===== src/rtl/apb_regfile.sv =====
// APB3 register file: NUM_REGS x 32-bit, register 0 is a read-only ID, optional wait states.
// Define APB_REGFILE_PSTRB_EN to honour pstrb byte strobes on writes; otherwise writes are full-word.
module apb_regfile #(
  parameter int          NUM_REGS    = 16,
  parameter int          WAIT_STATES = 0,
  parameter logic [31:0] ID_VALUE    = 32'hA9B0_0001
) (
  input  logic        apb_clk,
  input  logic        areset,
  input  logic        psel,
  input  logic        penable,
  input  logic        pwrite,
  input  logic [31:0] paddr,
  input  logic [31:0] pwdata,
  input  logic [3:0]  pstrb,
  output logic [31:0] prdata,
  output logic        pready,
  output logic        pslverr
);

  typedef enum logic {
    ST_IDLE,
    ST_ACCESS
  } state_t;

  localparam logic [6:0] LP_NUM_REGS = 7'(NUM_REGS);
  localparam logic [2:0] LP_WAIT     = 3'(WAIT_STATES);

  state_t      r_state;
  state_t      w_state_next;
  logic [2:0]  r_wait_cnt;
  logic [7:0]  r_addr;
  logic        r_write;
  logic [31:0] r_wdata;
  logic [3:0]  r_strb;
  logic [31:0] r_regs [1:NUM_REGS-1];

  logic [5:0]  w_idx;
  logic        w_err;
  logic        w_setup;
  logic        w_active;
  logic        w_complete;
  logic        w_wr_en;
  logic [31:0] w_rd_data;
  logic [31:0] w_wr_mask;
  logic        w_unused;

  assign w_setup  = psel && !penable;
  assign w_active = psel && penable;
  assign w_idx    = r_addr[7:2];
  assign w_err    = (r_addr[1:0] != 2'b00)
                 || ({1'b0, w_idx} >= LP_NUM_REGS)
                 || (r_write && (w_idx == 6'd0));

`ifdef APB_REGFILE_PSTRB_EN
  assign w_wr_mask = {{8{r_strb[3]}}, {8{r_strb[2]}}, {8{r_strb[1]}}, {8{r_strb[0]}}};
  assign w_unused  = ^paddr[31:8];
`else
  assign w_wr_mask = 32'hFFFF_FFFF;
  assign w_unused  = ^{paddr[31:8], r_strb};
`endif

  always_comb begin
    // NOTE: every combinational output gets a default first, so no path can infer a latch.
    w_state_next = r_state;
    w_complete   = 1'b0;
    case (r_state)
      ST_IDLE: begin
        if (w_setup) w_state_next = ST_ACCESS;
      end
      ST_ACCESS: begin
        if (!w_active) begin
          w_state_next = ST_IDLE;
        end else if (r_wait_cnt == LP_WAIT) begin
          w_complete   = 1'b1;
          w_state_next = ST_IDLE;
        end
      end
      default: w_state_next = ST_IDLE;
    endcase

    // Reset takes priority over a completion landing in the same cycle.
    pready  = w_complete && !areset;
    pslverr = pready && w_err;
    prdata  = (pready && !r_write && !w_err) ? w_rd_data : 32'h0;
  end

  assign w_wr_en = w_complete && r_write && !w_err;

  always_comb begin
    w_rd_data = (w_idx == 6'd0) ? ID_VALUE : 32'h0;
    for (int i = 1; i < NUM_REGS; i++) begin
      if (w_idx == 6'(i)) w_rd_data = r_regs[i];
    end
  end

  always_ff @(posedge apb_clk) begin
    // NOTE: sequential state uses non-blocking assignments so every flop samples pre-edge values.
    if (areset) begin
      r_state    <= ST_IDLE;
      r_wait_cnt <= 3'd0;
    end else begin
      r_state <= w_state_next;
      if (r_state == ST_IDLE) begin
        r_wait_cnt <= 3'd0;
      end else if (w_active && !w_complete) begin
        r_wait_cnt <= r_wait_cnt + 3'd1;
      end
    end
  end

  // Transfer attributes are datapath only; they are qualified by the FSM, so they need no reset.
  always_ff @(posedge apb_clk) begin
    if (r_state == ST_IDLE && w_setup) begin
      r_addr  <= paddr[7:0];
      r_write <= pwrite;
      r_wdata <= pwdata;
      r_strb  <= pstrb;
    end
  end

  always_ff @(posedge apb_clk) begin
    if (areset) begin
      // NOTE: this storage is a flop array, not a RAM macro, so clearing it on reset is legal.
      for (int i = 1; i < NUM_REGS; i++) r_regs[i] <= 32'h0;
    end else if (w_wr_en) begin
      for (int i = 1; i < NUM_REGS; i++) begin
        if (w_idx == 6'(i)) r_regs[i] <= (r_regs[i] & ~w_wr_mask) | (r_wdata & w_wr_mask);
      end
    end
  end

endmodule


===== config.mk =====
export PLATFORM = ihp-sg13g2
export DESIGN_NAME = apb_regfile
export DESIGN_NICKNAME = d
export VERILOG_FILES = /design/src/rtl/apb_regfile.sv
export SDC_FILE = /design/constraint.sdc
export NUM_CORES = 1
export LEC_CHECK = 0
export BUFFER_PORTS_ARGS = -buffer_cell sg13g2_buf_2
export CAP_MARGIN = 10
export CELL_PAD_IN_SITES_DETAIL_PLACEMENT = 0
export CELL_PAD_IN_SITES_GLOBAL_PLACEMENT = 1
export CORE_MARGIN = 20
export CORE_UTILIZATION = 42
export CTS_BUF_LIST = sg13g2_buf_16
export CTS_CLUSTER_SIZE = 7
export DETAILED_ROUTE_END_ITERATION = 12
export GPL_TIMING_DRIVEN = 0
export PLACE_DENSITY = 0.73
export SLEW_MARGIN = 20
export SYNTH_ARGS = -nofsm -noshare
export SYNTH_HDL_FRONTEND = slang
export SYNTH_SLANG_ARGS = --single-unit

===== constraint.sdc =====
create_clock -name apb_clk -period 2.1 [get_ports apb_clk]
set_input_delay 0.105 -clock apb_clk [delete_from_list [all_inputs] [get_ports apb_clk]]
set_output_delay 0.105 -clock apb_clk [all_outputs]
set_load 0.01 [all_outputs]

# Word-level counts from Yosys, hierarchy flattened
# Memories as Yosys holds them, arrays and structs flattened.
# Index checks and enable logic that the tools add are counted.
# totals
reg_bits,45
ram_bits,480
word_cells,162
mem_count,1
# mem_list
memory,depth,word_bits,rd,rd_ports_with_merged_regs,wr,line,source
r_regs,15,32,15,0,15,36,logic [31:0] r_regs [1:NUM_REGS-1];
# op_classes
addsub,1
order_cmp,1
n_eq_ne,15
mux,101
n_bitwise,16
reduce_logical,22
# ops
operator,count
32-bit 2-to-1 mux,32
1-bit 2-to-1 mux,68
"6-bit by 4-bit equality test with 1-bit output, second input constant",8
"6-bit by 3-bit equality test with 1-bit output, second input constant",4
1-bit bitwise OR,15
"6-bit by 2-bit equality test with 1-bit output, second input constant",2
1-bit logical AND,11
"6-bit by 1-bit equality test with 1-bit output, second input constant",1
"6-bit by 5-bit >= comparator with 1-bit output, second input constant",1
6-bit logical NOT,1
1-bit logical NOT,5
"3-bit by 1-bit adder with 3-bit output, second input constant",1
3-bit logical NOT,1
1-bit logical OR,2
1-bit one-hot mux with 2 select lines,1
2-bit nonzero test,1
2-bit OR reduction,1
1-bit NOT,1

# Depth between registers and ports, before layout
# Gate-level depths: netlist (run 1).
# depth
word_depth,18
mapped_depth,10
depth_no_buf,5

# Least setup slack after synthesis (run 1)
# OpenSTA, ideal clock, no wires.
# synth_timing
path_type,register to register
from,register r_wait_cnt[0]
to,"register, netlist name r_regs[0][128]"
arrival_time_ns,1.176
required_ns,1.983
setup_slack_ns,0.806
stages_incl_launch_ff,10
path_cell_list,dfrbpq_1 > buf_8 > nor3_2 > nand4_1 > buf_4 > buf_16 > nor4_2 > buf_8 > buf_16 > a21o_1
# synth_rtl
element,line,source
"start, declared",31,logic [2:0] r_wait_cnt;
"start signal, assigned",107,r_wait_cnt <= r_wait_cnt + 3'd1;

# Worst setup path after layout (run 1)
# layout_timing
from,register r_addr[6]
to,output port prdata[18]
# layout_via
elab_chain_len,17
# layout_lines
element,line,source
"start, declared",32,logic [7:0] r_addr;
"start signal, assigned",115,r_addr <= paddr[7:0];
6-bit by 1-bit equality test with 1-bit output,93,if (w_idx == 6'(i)) w_rd_data = r_regs[i];
32-bit 2-to-1 mux (15 in series),93,
32-bit 2-to-1 mux *,85,prdata = (pready && !r_write && !w_err) ? w_rd_data : 32'h0;
"end, declared",16,"output logic [31:0] prdata,"
# Every way passes the cells marked *; elsewhere a longest branch is shown, timed or not.

==> summary by stage, run 1 <==
Outcome
The run finished, with violations left. The checks that failed: fanout limit, setup timing.

Synth
Summing the sequential cell areas from Yosys gives roughly half of the chip area. The leading register cell type out of synthesis is dfrbpq_1. Yosys printed 2 warnings. The post-synth design cell area is 51600 um^2.

In this run the biggest area consumer among cell types represents 49.9% of the synthesized area. The number of different library cells in the post-synthesis netlist is 36. The average cell area after synthesis is ~17 um^2.

The cell accounting for the most synthesized area is dfrbpq_1. Ranked by total cell area, the synthesized netlist is headed by dfrbpq_1 (50%), nand2b_1 (8.7%), o21ai_1 (8.6%), nand2_2 (4.8%), nand2_1 (4.1%). The instance count of the mapped netlist is between 2k and 3k.

The synthesized design contains approximately 530 register bits.

Worst hold path
In this run the most critical hold path is launched from penable. In this run the worst hold path is classified as primary input to flip-flop.

Global routing
The via count of the first global-routing pass came to 25.7k. Global routing finished with a remaining overflow of 0. The routing usage on Metal2 is a little over a third.

The global router's overall resource usage is 15.9%. The Metal4 track demand over resource is 2.53%. Global routing used 26.8% of the available Metal3 tracks. The first-pass GRT wire length is approximately 250000 um. The initial antenna violation count is 0. Entering global routing, the biggest net connects 17 pins. The global routing stage identified its most utilized layer as Metal2.

Worst setup path
The data arrival time at the worst-slack endpoint is 2.26 ns. Along the worst path, the maximum fanout reaches 8. The cell with the largest stage delay on the worst path is nand4_1. The most critical setup path has its startpoint at r_addr[6].

At the worst endpoint, the required time is 2.00 ns. STA classifies the critical path endpoint as an output pin. In this run the critical register-to-register path is launched from r_state. The cell that appears most often on the critical path is buf_8.

Traced cell by cell, the critical path runs through buf_8 > or2_2 > buf_4 > buf_4 > buf_4 > buf_8 > nor2_1 > buf_8 > buf_8 > a221oi_1 > nand4_1 > nor2b_2 > buf_2. The worst setup path is launched from a flip-flop. The setup path with the least slack is of type flip-flop to output pin. The stage delay of the slowest cell on the critical path is 0.34 ns.

Placed design
The instance area at placement is 58000 um^2. After legalization and detailed placement, the total HPWL measured 148000 um. The placement-stage worst setup slack is -1.31 ns. The global placement routability congestion is about 0.51. Counting tap cells, the placed design contains a total of approximately 3.8k instances.

The number of port buffers is 75.

STA
Clock skew on the completed layout was measured at 0.0138 ns. After layout, the worst setup slack is -0.266 ns. The final max-slew violation count came to 0. The post-route worst hold slack is between 0.08 and 0.09 ns. Setup repair after global routing could not meet its margin everywhere. The maximum operating frequency is around 420 MHz. The max-fanout violation count is 1. The post-route fraction of the period consumed by the critical path is 113%. Headroom to the max-slew limit came out at around three quarters. Adding up every negative setup slack in the final design gives -25.28 ns. At the pin with the least slew margin, the transition time is between 0.6 and 0.7 ns. The final critical path time including I/O delays and setup is 2.37 ns. The total count of hold-check failures in the final report is 0. The final setup violation count is 281.

Layout
The library cells used most frequently in the layout, excluding fill and tap cells, are tiehi (525), dfrbpq_1 (521), nand2b_1 (497), o21ai_1 (489), nand2_1 (289). Fill cells in the final layout number 6379. Across the whole layout, storage elements account for 25700 um^2.

At the end of the flow, the number of nets in the layout was 4090. The multi-input combinational cells in the finished layout cover a total of 21000 um^2. From synthesis to final layout, the design area changed by 31.1%. The fraction of layout instances using a drive strength above 1 is about 22%. 0 antenna diodes ended up in the layout. The post-route cell area is 67600 um^2. Once layout is complete, the cells apart from fillers number 4020. Leaving out fill and tap cells, the most frequent cell in the layout is tiehi.

Cells fill a little under three fifths of the core in the end.

Die
In this run the core area contains 91 standard-cell rows. The overall die height is 390 um. The overall die area is approximately 150000 um^2. The number of well taps is 0. The starting density of the core is 42.8%. The I/O pin total is 107. The core region is 120000 um^2.

The die is roughly 390 um wide.

Drt
The total length of routed Metal4 wires is 19000 um. After detailed routing, the average wire length per cell comes to approximately 48 um. Summed over all layers, the routed wires come to 193000 um.

The detailed-routed wire length on Metal3 is 88000 um. The wire length on Metal2 is 83400 um. In the routed design, unresolved DRC markers number 0. Dividing the detail-routed via count by the number of cells gives roughly 6.7.

The total via count after detailed routing is between 20k and 30k. The remaining antenna violation count is 0. The number of DRC violations after detailed-routing iteration 0 is about 2.6k. For this run, the detailed router's first-pass iteration total came to 5.

Clocking
The number of sinks handled by clock tree synthesis is 525. The clock transition time at the flip-flop clock pins of the worst setup and hold paths is 0.02 ns. The clock tree root buffer cell is buf_16. The H-tree generated during clock tree synthesis spans 4 levels. The longest clock path from root to sink contains 3 buffers. Buffers inserted during clock tree synthesis total 92. The TritonCTS clock tree is built. The clock insertion delay at the later pin of the skew report is 0.35 ns.

Pwr
The maximum resistive drop on vdd is 15200 uV. The leakage power is 3860 nW. The power density over the cells is around 400 nW/um^2. Power comes to 26.8 mW.

Job
The tool flagged a number of max-cap violations equal to 0.
==> worst max-delay path: cells and delay by family, from the launching register on <==
family	cells	cell delay, ns
flip-flops	1	0.19
buffers and inverters	8	0.83
AND/OR/NAND/NOR	4	0.73
AO/OA/AOI/OAI	1	0.17
==> final timing paths <==
check,end,slack [ns],cells after the start
max,prdata[18],-0.27,13
min reg2reg,r_regs[0][155],0.30,2
min,r_state,0.08,4
max reg2reg,r_regs[0][108],-0.14,15
==> per-layer routing <==
metal,share of wire (%),up-vias
Metal4,9.8,145
Metal3,46,1714
Metal1,-,12000
Metal5,1.2,-
Metal2,43,13000
==> flip-flops by register name (all words and copies together) (netlist names) <==
| register | cells |
|---|---|
| r_wdata | 32 |
| r_wait_cnt | 3 |
| r_addr | 8 |
| r_write | 1 |
| r_state | 1 |
| r_regs | 480 |
==> where the power goes <==
part	internal [mW]	switching, mW
Sequential	13.7	0.0214
Combinational	0.999	1.98
Clock	6.70	3.40
==> final cells by class <==
type                       count  share of cell area (%)
buffer                       327                    7.88
clock buffer                  97                    6.51
inverter                      15                   0.140
multi-input combinational   2080                    31.1
sequential                   525                    38.1
tie                          525                    5.64
timing repair buffer         451                    10.7
==> cell families (layout without fill, tap and decap cells) <==
logic type	Yosys count	in the layout	share of synthesized area, %
buffers and inverters	344	890	9.77
XOR/XNOR	2	2	0.0563
AND/OR/NAND/NOR	1270	1270	23.1
multiplexers	116	116	4.35
AO/OA/AOI/OAI	692	692	12.8
flip-flops	525	525	49.9
other	1	525	0.0141
==> cells in the mapped netlist (14+ instances only) <==
cell type and count:
a21oi_1 59, a221oi_1 14, a22oi_1 120, and2_1 24
and3_1 20, and4_1 30, buf_1 108, buf_16 27
buf_2 76, buf_4 58, buf_8 60, dfrbpq_1 525
inv_1 14, mux2_1 109, nand2_1 293, nand2_2 226
nand2b_1 497, nand3_1 46, nand4_1 14, nor2_1 29
nor2b_1 18, nor3_1 27, nor4_2 17, o21ai_1 489
==> timing repair <==
action                                  in CTS  in global routing
pin swaps                                   29                 24
endpoints found under the hold margin       42                  0
resized for setup                          513                 67
setup buffers                               34                 34
endpoints found under the setup margin     513                477
hold buffers                                42                  0
No activity file was read; power rests on OpenSTA's default activity.
==> run 2: changes to the inputs <==
--- a/config.mk
+++ b/config.mk
@@ -5,6 +5,7 @@
 export SDC_FILE = /design/constraint.sdc
 export NUM_CORES = 1
 export LEC_CHECK = 0
+export ABC_AREA = 1
 export BUFFER_PORTS_ARGS = -buffer_cell sg13g2_buf_2
 export CAP_MARGIN = 10
 export CELL_PAD_IN_SITES_DETAIL_PLACEMENT = 0
@@ -15,7 +16,7 @@
 export CTS_CLUSTER_SIZE = 7
 export DETAILED_ROUTE_END_ITERATION = 12
 export GPL_TIMING_DRIVEN = 0
-export PLACE_DENSITY = 0.73
+export PLACE_DENSITY = 0.74
 export SLEW_MARGIN = 20
 export SYNTH_ARGS = -nofsm -noshare
 export SYNTH_HDL_FRONTEND = slang
==> run 2 against run 1 <==
- the flow finishes with violations (fanout limit)
- clock skew decreased by 0.0049 ns
- clock power about the same
- maximum frequency increased by 17%
- synthesized cell count increased by 4.7%
- via count decreased by 2.4%
- synthesized area decreased by 5.9%
- largest cell class unchanged
- sequential share of layout area increased by 2.0 points
- global-route usage decreased by 0.89 points
- critical endpoint is now prdata[30]
- hold slack improved by 0.21 ns
- largest power group unchanged
- highest routed layer unchanged
==> summary by stage, run 2 <==
Outcome
The run finished, with violations left. The final reports fail on fanout limit.

Placed design
The number of port buffers is 78 (+4.0%). The HPWL after detailed placement came to 138000 um (-6.5%). The global placement routability congestion was 0.501 (-2.3%). The placement-stage worst setup slack is -0.757 ns (+0.553 ns).

Synth
The leading register cell type out of synthesis is dfrbpq_1. The xor/xnor share of the synthesized area is 0% (-0.056 points). The sequential element share of the synthesized area is 53.0% (+3.1 points).

The simple-gate share of the synthesized area is 26.0% (+2.9 points). In the post-synthesis netlist, the biggest area contributors are dfrbpq_1 (53%), nand3_1 (10%), o21ai_1 (9.0%), nand2_1 (4.4%), nor2_1 (4.2%). The share of the synthesized area in the top cell type is 53.0% (+3.1 points).

The most repeated cell in the gate-level netlist after synthesis is nand3_1. The total of flip-flops plus latches after synthesis is 525 (unchanged). By area, the combinational part of the netlist is dominated by simple AND/OR/NAND/NOR gates.

The post-synth design cell area is 48500 um^2 (-5.9%). The count of synthesis-stage warnings from yosys is 2 (unchanged). The multiplexer share of the synthesized area was 0.112% (-4.2 points). The instance count of the mapped netlist was 3088 (+4.7%). The commonest cells after synthesis are nand3_1 (540), dfrbpq_1 (525), o21ai_1 (480). The average cell area after synthesis came to 15.7 um^2 (-10%).

The biggest area contributor in the post-synthesis netlist is dfrbpq_1. The number of different library cells in the post-synthesis netlist is 26 (-28%). The share of the synthesized area in compound gates (AO/OA/AOI/OAI) is 10.2% (-2.6 points).

Pwr
The net switching share of the total power is 19.2% (-0.90 points). The internal power component was 21.1 mW (-1.2%). The maximum resistive drop on vdd is 17100 uV (+13%). The portion of total power attributed to combinational logic is 9.1% (-2.0 points). The power density over the cells is 408 nW/um^2 (+2.8%). The share of power burned in registers came to 52.3% (+1.1 points). The leakage power is 3540 nW (-8.5%).

The net switching power is 5.04 mW (-6.6%). The fraction of power consumed by the clock network is 38.7% (+1.0 points).

Worst setup path
Counting stages on the worst path, the most repeated cell is buf_2. The highest net fanout along the worst path came to 8 (unchanged). Walking the worst path, the cells encountered are buf_2 > nor3_2 > buf_8 > buf_16 > buf_16 > buf_2 > buf_4 > nand4_1 > nand3_1 > nor2_1 > a21oi_2 > buf_2. The start-to-end type of the worst setup path is flip-flop to output pin. The stage delay of the slowest cell on the critical path came to 0.20 ns (-0.14 ns). The number of buffers and inverters on the critical path is 7 (-1).

The worst reg-to-reg setup slack was 0.08 ns (+0.22 ns). The data arrival time at the worst-slack endpoint is 1.91 ns (-0.35 ns). The cell with the largest stage delay on the worst path is dfrbpq_2. STA classifies the critical path startpoint as a flip-flop. The worst endpoint required time was 2.00 ns (about the same). The family with the most delay on the worst path is buffers and inverters.

The endpoint class of the critical path is an output pin.

Clocking
The tree is rooted in a buf_16. The clock transition time at the flip-flop clock pins of the worst setup and hold paths is 0.02 ns (about the same). The total clock buffers created by CTS was 92 (unchanged). The clock insertion delay at the later pin of the skew report was 0.34 ns (about the same). The number of sinks handled by clock tree synthesis is 525 (unchanged). The TritonCTS clock tree is built. The maximum number of buffers from clock root to sink is 3 (unchanged). The number of H-tree levels is 4 (unchanged).

Drt
The length of the first detailed-routing pass in iterations is 4 (-1). The average wire length per cell after detail routing was 40.8 um (-15%). The routed via count divided by cell count was 6.27 (-6.1%).

The remaining routing DRC violations is 0 (unchanged). The remaining antenna violation count is 0 (unchanged). The number of DRC violations after detailed-routing iteration 0 is 2221 (-15%). The total wire length is 170000 um (-12%). The total via count after detailed routing is 26.2k (-2.4%).

Die
The number of well taps is 0 (unchanged). The I/O pin total is 107 (unchanged). The starting density of the core is 42.5% (-0.35 points). The area of the placeable core is 114000 um^2 (-5.1%).

The overall die area is 144000 um^2 (-5.3%). The cell row count was 89 (-2.2%). The width of the die is 380 um (-2.7%). The overall die height came to 380 um (-2.7%).

STA
The measured slew at the worst slew-check pin is 0.432 ns (-0.207 ns). The final worst setup slack is 0.0812 ns (+0.348 ns). The post-route fraction of the period consumed by the critical path was 96.1% (-17 points). The total count of hold-check failures in the final report is 0 (unchanged).

The post-route worst hold slack was 0.290 ns (+0.205 ns). The final max-slew violation count came to 0 (unchanged). The max-fanout violation count is 1 (unchanged). The clock skew after layout is 0.00888 ns (-0.00489 ns). The final critical path time including I/O delays and setup is 2.02 ns (-0.348 ns). The relative slew slack is 82.8% (+8.3 points). Setup repair after global routing could not meet its margin everywhere. The final setup violation count is 0 (-100%). The maximum operating frequency is 495 MHz (+17%).

Global routing
The pin count of the biggest net entering global routing is 17 (unchanged). The initial antenna violation count is 0 (unchanged). The aggregate global routing overflow is 0 (unchanged). The via count of the first global-routing pass is 24.8k (-3.6%). The first-pass GRT wire length came to 229000 um (-10%). The global router's overall resource usage is 15.0% (-0.89 points).

Layout
The number of antenna cells inserted was 0 (unchanged). The most common library cell in the layout ignoring fill and taps is nand3_1. The area of the multi-input gates is 18600 um^2 (-11%). The filler cell count in the final layout is 6287 (-1.4%). The fraction of layout instances using a drive strength above 1 was 18.2% (-4.0 points). The area growth from synthesis to layout is 32.5%. In the layout the commonest cells are nand3_1 (540), tiehi (525), dfrbpq_1 (520), o21ai_1 (480), buf_1 (301). Counting flops per register, the top entry is r_regs. The area taken by flip-flops and latches came to 25700 um^2 (about the same). The number of flip-flops under the largest register name was 480 (unchanged). The final net count is 4246 (+3.8%). In the final layout, the registers with the most flip-flops are r_regs: 480 flops, r_wdata: 32 flops, r_addr: 8 flops.

Worst hold path
The min-delay analysis places its worst path in the category flip-flop to flip-flop.

Job
The number of max-capacitance violations reported came to 0 (unchanged).
## run 2: cell count changes after synthesis, moves of 106 or more
cell | previous run | this run
nand2_2 | 226 | 1
nor2_1 | 29 | 281
nand2b_1 | 497 | 1
mux2_1 | 109 | 3
nor2b_1 | 18 | 129
inv_1 | 14 | 210
nand3_1 | 46 | 540
a22oi_1 | 120 | 0
nor3_1 | 27 | 174
## run 2: path summary, 6_finish.rpt
path            startpoint              to  cells after the start
max              r_addr[7]      prdata[30]                     12
min          r_regs[0][38]   r_regs[0][38]                      2
max reg2reg      r_addr[2]  r_regs[0][372]                     17
min reg2reg  r_regs[0][38]   r_regs[0][38]                      2
## run 2: repair_timing
action                     CTS  global route
pin swaps                   47            77
setup buffers               28            48
setup endpoints to repair  513           405
hold buffers                45             0
gates resized for setup    437           198
hold endpoints to repair    43             0
## run 2: logic make-up after synthesis
kind of cell	after synthesis
AOI/OAI and AO/OA	547
buffers and inverters	523
and+or+nand+nor	1489
other	1
DFF	525
muxes	3
## run 2: routing by layer
| layer | share of wire [%] | wire [um] | global-route usage (%) | vias up |
|---|---|---|---|---|
| Metal1 | - | - | - | 12400 |
| Metal5 | 0.23 | 386 | 0.0473 | - |
| Metal2 | 46 | 77500 | 34.8 | 12400 |
| Metal3 | 45 | 77400 | 24.8 | 1317 |
| Metal4 | 8.8 | 14900 | 1.62 | 32 |
## run 2: power groups by stage
stage                     Clock (mW)  Sequential, mW  Combinational, mW
after floorplan                    0            13.8              0.754
after global placement             0            13.8               1.49
after detailed placement           0            13.8               1.70
after CTS                       10.1            13.7               2.09
after global routing            10.5            13.7               2.48
final                           10.1            13.7               2.37
## run 2: stage by stage
stage / setup TNS, ns / cell area (um^2) / cells / utilization [%] / total power, mW
6_report: 0 / 64300 / 4176 / 56.3 / 26.2
5_1_grt: -0.472 / 64300 / 4176 / 56.3 / 26.6
4_1_cts: -0.0299 / 62600 / 4133 / 54.8 / 25.9
3_5_place_dp: -270.43 / 55000 / 3967 / 48.2 / 15.5
3_3_place_gp: 0 / 53000 / 3690 / 46.4 / 15.3
2_1_floorplan: 0 / 52300 / 3612 / - / 14.5
## run 2: cell type report
cell class,count,area share (%)
Buffer,297,7.28
Tie cell,525,5.93
Clock buffer,97,6.85
Timing Repair Buffer,475,8.98
Inverter,218,1.91
Multi-Input combinational cell,2039,29.0
Sequential cell,525,40.0
## run 2: worst register-to-register path: cells and delay by family, from the launching register on
| kind | cells | stage delay (ns) |
|---|---|---|
| and+or+nand+nor | 5 | 0.47 |
| DFF | 1 | 0.18 |
| buffers and inverters | 11 | 1.17 |
| AOI/OAI and AO/OA | 1 | 0.06 |
==> run 3: changes to the inputs <==
==> constraint.sdc (replaced) <==
create_clock -name apb_clk -period 2.22 [get_ports apb_clk]
set_input_delay 0.111 -clock apb_clk [delete_from_list [all_inputs] [get_ports apb_clk]]
set_output_delay 0.111 -clock apb_clk [all_outputs]
set_load 0.01 [all_outputs]
==> run 3 against run 2 <==
- the run still ends with fanout limit unresolved
- cell area shrank 2.4%
- hold slack barely moved
- die area is the same
- clock skew up 0.0096 ns
- flip-flop and latch count stayed put
==> summary by stage, run 3 (synthesized netlist as in run 2, its figures left out) <==
Drt
The total wire length is 169000 um (-0.57%). The total via count after detailed routing was 26.0k (-0.71%). The routed via count divided by cell count is 6.29 (+0.25%). The remaining routing DRC violations is 0 (unchanged).

The average wire length per cell after detail routing is 40.9 um (+0.39%). The length of the first detailed-routing pass in iterations came to 5 (+1). The number of DRC violations after detailed-routing iteration 0 came to 2133 (-4.0%). The remaining antenna violation count came to 0 (unchanged).

Layout
The final net count is 4206 (-0.94%). Leaving out fill and tap cells, the most frequent cell in the layout is nand3_1. The largest registers in the layout are r_regs: 480 flops, r_wdata: 32 flops, r_addr: 8 flops. The post-route cell area is 62700 um^2 (-2.4%). Ranked by flip-flop count, first place goes to r_regs.

Relative to the synthesized area, the layout overhead comes to 29.3%. The fraction of layout instances using a drive strength above 1 was 15.7% (-2.5 points). The number of antenna cells inserted is 0 (unchanged).

The number of flip-flops under the largest register name came to 480 (unchanged). The library cells used most frequently in the layout, excluding fill and tap cells, are nand3_1 (540), tiehi (525), dfrbpq_1 (521), o21ai_1 (480), buf_1 (294). The final core utilization is 54.9% (-1.3 points).

Worst setup path
The highest net fanout along the worst path is 8 (unchanged). The endpoint of the lowest-slack register-to-register path is r_regs[0][189]. In this run the critical register-to-register path is launched from r_addr[2]. The worst reg-to-reg setup slack is 0.10 ns (+0.02 ns). The data arrival time at the worst-slack endpoint is 2.32 ns (+0.41 ns). By instance count, the cell type seen most on the critical path is buf_8. The stage delay of the slowest cell on the critical path is 0.18 ns (-0.02 ns). The endpoint class of the critical path is a flip-flop. The number of cells on the worst reg-to-reg path is 17 (unchanged). The signal on the critical path passes through buf_8 > inv_2 > nand3_1 > buf_8 > buf_1 > nor2_2 > nor2_2 > buf_4 > buf_16 > buf_2 > nand3_1 > buf_8 > buf_4 > buf_8 > buf_1 > nand3_1 > o21ai_1.

STA classifies the critical path startpoint as a flip-flop. The critical path in this run is classified as flip-flop to flip-flop. The worst endpoint required time is 2.42 ns (+0.42 ns). The slowest stage of the critical path belongs to the cell dfrbpq_1.

STA
Derived from the worst setup path, the maximum achievable clock frequency is 472 MHz. The relative slew slack is 81.7% (-1.0 points). The max-fanout violation count is 1 (unchanged). The clock skew after layout is 0.0185 ns (+0.00961 ns).

The post-route fraction of the period consumed by the critical path is 95.5%. The final max-slew violation count was 0 (unchanged). The total negative slack is 0 ns (unchanged). The measured slew at the worst slew-check pin is 0.458 ns (+0.0257 ns). The final setup violation count is 0 (unchanged). The total count of hold-check failures in the final report was 0 (unchanged).

The final critical path time including I/O delays and setup is 2.12 ns. The post-route worst hold slack is 0.290 ns (-0.00000900 ns). The final worst setup slack is 0.100 ns (+0.0190 ns). Setup repair after global routing could not meet its margin everywhere.

Pwr
The fraction of power consumed by the clock network came to 39.0% (+0.3 points). The share of power burned in registers is 52.7% (+0.4 points). The net switching share of the total power is 19.2% (-0.049 points). The maximum resistive drop on vdd is 16100 uV (-5.8%). The internal power component was 19.9 mW (-6.1%). The net switching power is 4.72 mW (-6.4%). The portion of total power attributed to combinational logic is 8.3% (-0.8 points). The leakage power came to 3590 nW (+1.5%). The power density over the cells is 392 nW/um^2 (-3.9%).

Die
The number of well taps was 0 (unchanged). The cell row count is 89 (unchanged). The starting density of the core is 42.5% (unchanged).

The overall die area came to 144000 um^2 (unchanged). The overall die height is 380 um (unchanged). The I/O pin total is 107 (unchanged). The area of the placeable core is 114000 um^2 (unchanged). The width of the die is 380 um (unchanged).

Clocking
The number of sinks handled by clock tree synthesis is 525 (unchanged). The number of H-tree levels was 4 (unchanged). The maximum number of buffers from clock root to sink is 3 (unchanged). The clock insertion delay at the later pin of the skew report is 0.35 ns (about the same).

The clock transition time at the flip-flop clock pins of the worst setup and hold paths is 0.02 ns (about the same). The TritonCTS clock tree is built. The tree is rooted in a buf_16. The total clock buffers created by CTS is 92 (unchanged).

Placed design
The number of port buffers is 78 (unchanged). The HPWL after detailed placement is 138000 um (unchanged). The instance area at placement is 55000 um^2 (unchanged). The global placement routability congestion is 0.501 (unchanged). The placement-stage worst setup slack was -0.637 ns (+0.120 ns).

Global routing
The pin count of the biggest net entering global routing is 17 (unchanged). The global router's overall resource usage is 15.0% (-0.058 points). The initial antenna violation count is 0 (unchanged). The aggregate global routing overflow was 0 (unchanged). The first-pass GRT wire length came to 228000 um (-0.41%). The via count of the first global-routing pass came to 24.6k (-0.56%).

Worst hold path
The number of cells traversed by the worst hold path is 2 (unchanged). The path category of the worst min-delay check is flip-flop to flip-flop. The startpoint identified for the worst hold timing path is r_regs[0][38].

The worst hold path terminates at r_regs[0][38].

Outcome
The checks that failed: fanout limit. The run finished, with violations left.

Job
The number of max-capacitance violations reported is 0 (unchanged).
run 3: metrics by stage:
stage / cells / total power [mW]
after floorplan: 3612 / 13.7
after global placement: 3690 / 14.4
after detailed placement: 3967 / 14.6
after CTS: 4116 / 24.3
after global routing: 4136 / 25.0
final: 4136 / 24.6
run 3: worst max path at each step:
stage / from / to / slack [ns] / cells past startpoint
5_1_grt: r_addr[6] / prdata[23] / -0.02 / 16
3_5_place_dp: r_addr[5] / r_regs[0][189] / -0.64 / 19
3_3_place_gp: r_addr[6] / prdata[11] / 0.17 / 12
4_1_cts: r_addr[6] / prdata[17] / -0.03 / 14
2_1_floorplan: r_addr[5] / r_regs[0][203] / 0.97 / 13
6_report: r_addr[2] / r_regs[0][189] / 0.10 / 17
run 3: layer usage:
metal | up-vias | GRT usage, % | routed length (um)
Metal2 | 12400 | 34.7 | 77500
Metal4 | 30 | 1.47 | 14100
Metal3 | 1275 | 24.8 | 77300
Metal1 | 12300 | - | -
Metal5 | - | 0.0473 | 387
run 3: layout make-up:
class	instances	area, um^2
fillers	6426	51400
tie cells	525	3810
clock buffers	97	4400
repair buffers	431	4930
plain buffers	301	4350
flip-flops and latches	525	25700
inverters	218	1220
multi-input cells	2039	18300
run 3: power groups by stage:
stage / clock network (mW) / registers [mW] / logic, mW
after floorplan: 0 / 13.0 / 0.713
after global placement: 0 / 13.0 / 1.41
after detailed placement: 0 / 13.0 / 1.61
after CTS: 9.53 / 12.9 / 1.83
after global routing: 9.89 / 12.9 / 2.15
final: 9.59 / 12.9 / 2.04
run 3: critical path: cells and delay by family, from the launching register on:
family | cells | cell delay, ns
compound gates | 1 | 0.06
buf+inv | 11 | 1.25
flops | 1 | 0.18
simple gates | 5 | 0.48
run 3: repair_timing:
item	in CTS	in global routing
hold endpoints to repair	42	1
setup buffers	8	23
pin swaps	21	39
hold buffers	44	1
setup endpoints to repair	509	379
resized for setup	273	173
